`src/rtl/xor_frame_checksum_if.sv`:
```
// Handshake bundle for xor_frame_checksum: word stream in, checksum result out.
// The master drives words and accepts results; the slave is the checksum block.
interface xor_frame_checksum_if #(
    parameter int WIDTH     = 8,
    parameter int FRAME_LEN = 4
);
    localparam int CW = $clog2(FRAME_LEN + 1);

    logic             in_valid;
    logic             in_ready;
    logic [WIDTH-1:0] in_data;
    logic             in_last;
    logic             out_valid;
    logic             out_ready;
    logic [WIDTH-1:0] out_xor;
    logic             out_parity;
    logic [CW-1:0]    out_count;

    modport master (
        output in_valid, in_data, in_last, out_ready,
        input  in_ready, out_valid, out_xor, out_parity, out_count
    );

    modport slave (
        input  in_valid, in_data, in_last, out_ready,
        output in_ready, out_valid, out_xor, out_parity, out_count
    );
endinterface

```
`src/rtl/xor_frame_checksum.sv`:
```
// Frame checksum: XOR of up to FRAME_LEN words, closed early by in_last,
// then held on the output handshake with parity and word count.
module xor_frame_checksum #(
    parameter int WIDTH     = 8,
    parameter int FRAME_LEN = 4,
    parameter int ODD       = 0
) (
    input  logic              clk,
    input  logic              rst_n,
    xor_frame_checksum_if.slave bus
);
    localparam int        CW       = $clog2(FRAME_LEN + 1);
    localparam logic [0:0] ACCUM   = 1'b0;
    localparam logic [0:0] HOLD    = 1'b1;
    localparam logic      ODD_BIT  = (ODD != 0);
    localparam logic [CW-1:0] LAST_IDX = CW'(FRAME_LEN - 1);

    logic [0:0]       state;
    logic [WIDTH-1:0] acc;
    logic [CW-1:0]    cnt;
    logic [WIDTH-1:0] acc_next;
    logic [CW-1:0]    cnt_next;
    logic             accept;
    logic             close;
    logic             release_result;

    assign bus.in_ready  = (state == ACCUM);
    assign bus.out_valid = (state == HOLD);

    assign accept         = bus.in_valid & bus.in_ready;
    assign acc_next       = acc ^ bus.in_data;
    assign cnt_next       = cnt + CW'(1);
    // The FRAME_LEN-th word closes the frame whether or not in_last is also set.
    assign close          = accept & (bus.in_last | (cnt == LAST_IDX));
    assign release_result = bus.out_valid & bus.out_ready;

    assign bus.out_parity = (^bus.out_xor) ^ ODD_BIT;

    // NOTE: state registers use non-blocking assignments so every flop samples
    // the pre-edge values of its neighbours, independent of statement order.
    always_ff @(posedge clk or negedge rst_n) begin
        if (!rst_n) begin
            state         <= ACCUM;
            acc           <= '0;
            cnt           <= '0;
            bus.out_xor   <= '0;
            bus.out_count <= '0;
        end else begin
            case (state)
                ACCUM: begin
                    if (accept) begin
                        acc <= acc_next;
                        cnt <= cnt_next;
                    end
                    if (close) begin
                        bus.out_xor   <= acc_next;
                        bus.out_count <= cnt_next;
                        state         <= HOLD;
                    end
                end
                HOLD: begin
                    if (release_result) begin
                        acc   <= '0;
                        cnt   <= '0;
                        state <= ACCUM;
                    end
                end
                default: state <= ACCUM;
            endcase
        end
    end
endmodule
```
`src/flat_wrapper.sv`:
```
// flat-port wrapper written by rule: the top's interface ports become plain ports
module xor_frame_checksum_flat 
#(
    parameter int WIDTH     = 8,
    parameter int FRAME_LEN = 4,
    parameter int ODD       = 0
)
  (clk, rst_n, bus_in_valid, bus_in_data, bus_in_last, bus_out_ready, bus_in_ready, bus_out_valid, bus_out_xor, bus_out_parity, bus_out_count);
  xor_frame_checksum_if #(.WIDTH(WIDTH), .FRAME_LEN(FRAME_LEN)) bus_i ();
  input  logic clk;
  input  logic rst_n;
  input wire logic [$bits(bus_i.in_valid)-1:0] bus_in_valid;
  input wire logic [$bits(bus_i.in_data)-1:0] bus_in_data;
  input wire logic [$bits(bus_i.in_last)-1:0] bus_in_last;
  input wire logic [$bits(bus_i.out_ready)-1:0] bus_out_ready;
  output wire logic [$bits(bus_i.in_ready)-1:0] bus_in_ready;
  output wire logic [$bits(bus_i.out_valid)-1:0] bus_out_valid;
  output wire logic [$bits(bus_i.out_xor)-1:0] bus_out_xor;
  output wire logic [$bits(bus_i.out_parity)-1:0] bus_out_parity;
  output wire logic [$bits(bus_i.out_count)-1:0] bus_out_count;
  assign bus_i.in_valid = bus_in_valid;
  assign bus_i.in_data = bus_in_data;
  assign bus_i.in_last = bus_in_last;
  assign bus_i.out_ready = bus_out_ready;
  assign bus_in_ready = bus_i.in_ready;
  assign bus_out_valid = bus_i.out_valid;
  assign bus_out_xor = bus_i.out_xor;
  assign bus_out_parity = bus_i.out_parity;
  assign bus_out_count = bus_i.out_count;
  xor_frame_checksum #(.WIDTH(WIDTH), .FRAME_LEN(FRAME_LEN), .ODD(ODD)) u_core (.clk(clk), .rst_n(rst_n), .bus(bus_i));
endmodule
```
`config.mk`:
```
export PLATFORM = ihp-sg13g2
export DESIGN_NAME = xor_frame_checksum_flat
export DESIGN_NICKNAME = d
export VERILOG_FILES = /design/src/rtl/xor_frame_checksum_if.sv /design/src/rtl/xor_frame_checksum.sv /design/src/flat_wrapper.sv
export SDC_FILE = /design/constraint.sdc
export NUM_CORES = 1
export LEC_CHECK = 0
export ABC_AREA = 1
export BUFFER_PORTS_ARGS = -buffer_cell sg13g2_buf_2
export CORE_MARGIN = 35
export CORE_UTILIZATION = 48
export CTS_CLUSTER_SIZE = 6
export DETAILED_ROUTE_END_ITERATION = 12
export PLACE_DENSITY = 0.76
export SETUP_SLACK_MARGIN = 0.15
export SYNTH_ARGS = -nofsm -noshare
export SYNTH_HDL_FRONTEND = slang
export SYNTH_SLANG_ARGS = --single-unit
```
`constraint.sdc`:
```
create_clock -name clk -period 0.9 [get_ports clk]
set_clock_uncertainty 0.2 [all_clocks]
set_input_delay 0.09 -clock clk [delete_from_list [all_inputs] [get_ports clk]]
set_output_delay 0.09 -clock clk [all_outputs]
set_load 0.1 [all_outputs]
```
# == Word level (Yosys, flattened, before mapping) ==
# Index checks and enable logic that the tools add are counted.
# Widths: inputs -> output; s select.
# totals
register_bits,23
in_bits,13
elab_cells,27
# op_classes
addsub,1
n_eq_ne,3
mux,9
bitwise_logic,6
n_reduce_logical,3
# op_table
op,count
$mux 8,2
$pmux 8 s2,1
$reduce_xor 8->1,1
$xor 8x8->8,1
$mux 3,2
$pmux 3 s2,1
$ne 2x2->1 const B,2
$reduce_and 2->1,2
$add 3x1->3 const B,1
$and 1x1->1,3
$eq 3x2->1 const B,1
$mux 1,2
$pmux 1 s2,1
$not 1->1,1
$or 1x1->1,1

# == Longest topological paths before layout ==
# logic_depth
depth_word,5
ltp_mapped,7

# == Worst setup path after synthesis ==
# Ideal clock, no wire load.
# synth_timing
path_type,register to output
startpoint,"reg, netlist name u_core.bus.out_xor[0]"
endpoint,out bus_out_parity
t_arrival_ps,1276
path_slack_ps,-666
path_stages_with_launch,5
path_buffers,0
path_cell_list,dfrbpq_1 > xor2_1 > xnor2_1 > nand2_1 > nand2_1
# synth_via
elab_chain_cells,1
# synth_lines
item,line_no,rtl
$reduce_xor 8->1,xor_frame_checksum.sv:37,assign bus.out_parity = (^bus.out_xor) ^ ODD_BIT;
"end, declared",flat_wrapper.sv:19,output wire logic [$bits(bus_i.out_parity)-1:0] bus_out_parity;
# Every way passes these cells.

# == Worst setup path after layout ==
# layout_timing
startpoint,"reg, netlist name u_core.bus.out_xor[5]"
endpoint,out bus_out_parity
# layout_via
elab_chain_cells,1
# layout_lines
item,line_no
$reduce_xor 8->1,xor_frame_checksum.sv:37
# Every way passes these cells.

==> out/results.md <==
• dominant delay contributor by cell family on the critical path: XOR/XNOR gates
• crit path max fanout: 2
• RSZ-0062 raised after global routing: true
• worst skew pair latency: 0.21 ns
• leakage dissipation: 79.3 nW
• aggregate routed wire length: 6.67 mm
• fin cells: 203
• die outline area: 0.0183 sq mm
• number of buffers added by the clock tree synthesis step: 5
• TritonCTS clock tree: done
• hold violation total from the final report: 18
• Worst Path Buf+Inv: 1
• wire length of the first global-routing pass: 7.79 mm
• CTS Buffer Depth: 2
• number of DRC markers after the initial detailed-route iteration: 96
• run status: finished, violations left
• pwr/cell area: 2180 mW/mm^2
• worst setup slack for register-to-register paths: -0.31 ns
• category of the most critical setup path: reg2out
• Detailed Place HPWL: 3.35 mm
• number of iterations in the first detailed-routing pass: 4
• count of inserted antenna diode cells: 0
• dominant cells by area after synthesis: dfrbpq_1 55%, nand2_1 11%, o21ai_1 9.3%, xor2_1 9.2%, inv_1 4.8%
• cell-by-cell trace of the critical path: xnor2_1, xor2_1, nand2_1, nand2_2, buf_16
• area of all placed cells without fillers: 0.00350 sq mm
• initial antenna violation count: 0
• Vias: 1236
• minimum clock period: 1.32 ns
• fraction of the yosys area taken by sequential cells: 54.8%
• R2R Path Start: u_core.cnt[2]$_DFFE_PN0P_
• layout cell share with drive strength beyond 1: 40.9%
• worst reg-to-reg path cell count: 6
• summed instance area of the synthesized netlist: 0.00206 sq mm
• input/output buffers: 26
• H-tree levels: 2
• Clock Tree Root: buf_2
• Placed Instances: 174
• number of synthesis warnings: 1
• crit path setup slack, layout: -0.422 ns
• failing checks: negative hold slack, negative setup slack
• synth unique cells: 15
• average detailed-routed wire length per instance: 32.9 um
• critical path data required time: 0.61 ns
• per-cell via count in the routed design: 6.09
• Residual DRC: 0
• CTS Hold Bufs: 1
• area inside the core boundary: 0.00395 sq mm
• area growth from synthesis to layout: 70.3%
• instance count of the mapped netlist: 126
• tapcells inserted: 0
• Worst setup SP type: flip-flop
• number of global-route vias before repair: 1070
• count of boundary I/O pins: 27
• part of the cycle the worst path needs: 147%
• final layout net count: 215
• count of state elements after synthesis: 23
• global route total overflow: 0
• Critical Path End Type: output port
• headroom to the max-slew limit: 92.8%
• number of placement rows: 16
• cell accounting for the most synthesized area: dfrbpq_1
• Final Setup Violations: 31
• Worst R2R End: u_core.bus.out_xor[4]$_DFFE_PN0P_
• vertical die dimension: 135 um
• Global Route Usage Sum: 4.00%
• Chip Width: 135 um
• cell with the largest stage delay on the worst path: dfrbpq_2
• Worst VDD drop: 19.8 mV
• final estimated routing congestion in global placement: 0.489
• delay of the slowest critical-path stage: 0.22 ns
• maximum number of pins on one net before global-route repair: 9
• data arrival time of the critical path: 1.03 ns
• mean cell area of the mapped netlist: 16.3 sq um
• Worst Hold Margin: -0.0857 ns
• post-route ant nets: 0
• Hold Crit Class: in2async
• max_cap viols: 0
• Least-Margin Pin Slew: 0.181 ns
• top cell type's share of synthesized area: 54.8%
• number of max-fanout violations in the final report: 0
• clock sinks: 23
• Mapped Nets: 139
• fmax: 756 MHz
• clock slew seen by the registers of the worst setup and hold paths: 0.08 ns
• Cell Area, Placed: 0.00255 sq mm
• Starting Density: 52.1%
• Final Max Slew Viols: 0
==> timing repair <==
action                                  CTS  global route
resized for setup                        59            18
endpoints found under the hold margin    22            20
pin swaps                                 2             5
setup buffers                            11             9
endpoints found under the setup margin   37            37
==> sequential cells by signal, indices dropped and copies added, names as in the netlist <==
register	count
u_core.acc	8
u_core.bus.out_count	3
u_core.bus.out_valid	1
u_core.bus.out_xor	8
u_core.cnt	3
==> worst register-to-register path, delay by kind of cell, from the launching register on <==
family / cells / stage delay, ns
AOI/OAI and AO/OA: 1 / 0.12
buffers and inverters: 2 / 0.16
DFF: 1 / 0.22
and+or+nand+nor: 3 / 0.37
==> kinds of logic (layout without fill, tap and decap cells) <==
kind of cell              Yosys count  in the layout  synth area share (%)
buffers and inverters              25            102                  8.38
xor gates and xnor gates           18             18                  12.7
AOI/OAI and AO/OA                  23             23                  10.3
DFF                                23             23                  54.8
and+or+nand+nor                    37             37                  13.8
==> how the worst max path moves through the flow <==
stage                     endpoint                              start  slack (ns)  cells after the start
detailed placement  bus_out_parity  u_core.bus.out_xor[6]$_DFFE_PN0P_       -0.13                      5
CTS                 bus_out_parity  u_core.bus.out_xor[6]$_DFFE_PN0P_       -0.37                      5
finish              bus_out_parity  u_core.bus.out_xor[5]$_DFFE_PN0P_       -0.42                      5
global route        bus_out_parity  u_core.bus.out_xor[5]$_DFFE_PN0P_       -0.48                      5
global placement    bus_out_parity  u_core.bus.out_xor[6]$_DFFE_PN0P_       -0.07                      5
floorplan           bus_out_parity  u_core.bus.out_xor[6]$_DFFE_PN0P_       -0.30                      4
==> cells in the mapped netlist <==
cell type / instances
nand2_1: 32
a21o_1: 1
nand2_2: 1
xnor2_1: 5
a21oi_1: 1
inv_1: 18
nor2_1: 1
inv_2: 3
xor2_1: 13
nand3_1: 2
nand2b_2: 1
dfrbpq_1: 23
o21ai_1: 21
buf_2: 1
buf_4: 3
==> layout by cell type, fill, tap and decap left out, types with 2 or more instances in the layout <==
cell / count
buf_16: 13
dfrbpq_2: 11
dfrbpq_1: 12
nand2_2: 14
xor2_1: 13
buf_8: 17
nand3_1: 2
xnor2_1: 5
o21ai_1: 21
nand2_1: 19
inv_1: 19
buf_2: 22
buf_1: 27
==> per-stage QoR <==
stage	utilization, %	worst slack [ns]	power [mW]	TNS (ns)
floorplan	-	-0.297	4.34	-5.52
global placement	64.7	-0.0679	5.47	-0.515
detailed placement	64.7	-0.130	5.56	-1.33
CTS	82.6	-0.368	6.98	-2.91
global route	88.6	-0.481	7.86	-6.63
finish	88.6	-0.422	7.62	-5.47
==> where the power goes <==
part           switching [mW]  internal, mW
clock network           0.239         0.140
registers               0.304          2.06
logic                    2.54          2.34
total                    3.09          4.54
==> cell type report <==
class                           count  area [sq um]
Sequential cell                    23          1150
Multi-Input combinational cell     78           811
Clock buffer                        7          59.9
Timing Repair Buffer               73          1340
Fill cell                          96           448
Inverter                           21           134
Clock inverter                      1          5.44
==> routing by layer <==
metal | up-vias | GRT usage (%) | part of all wire, % | wire length (um)
Metal3 | 84 | 4.67 | 36 | 2380
Metal2 | 592 | 11.6 | 54 | 3600
Metal4 | 0 | 0.573 | 10 | 693
Metal1 | 560 | - | - | -
Metal5 | - | 0 | 0 | 0
Note: power is estimated with default switching activity, not from simulation.
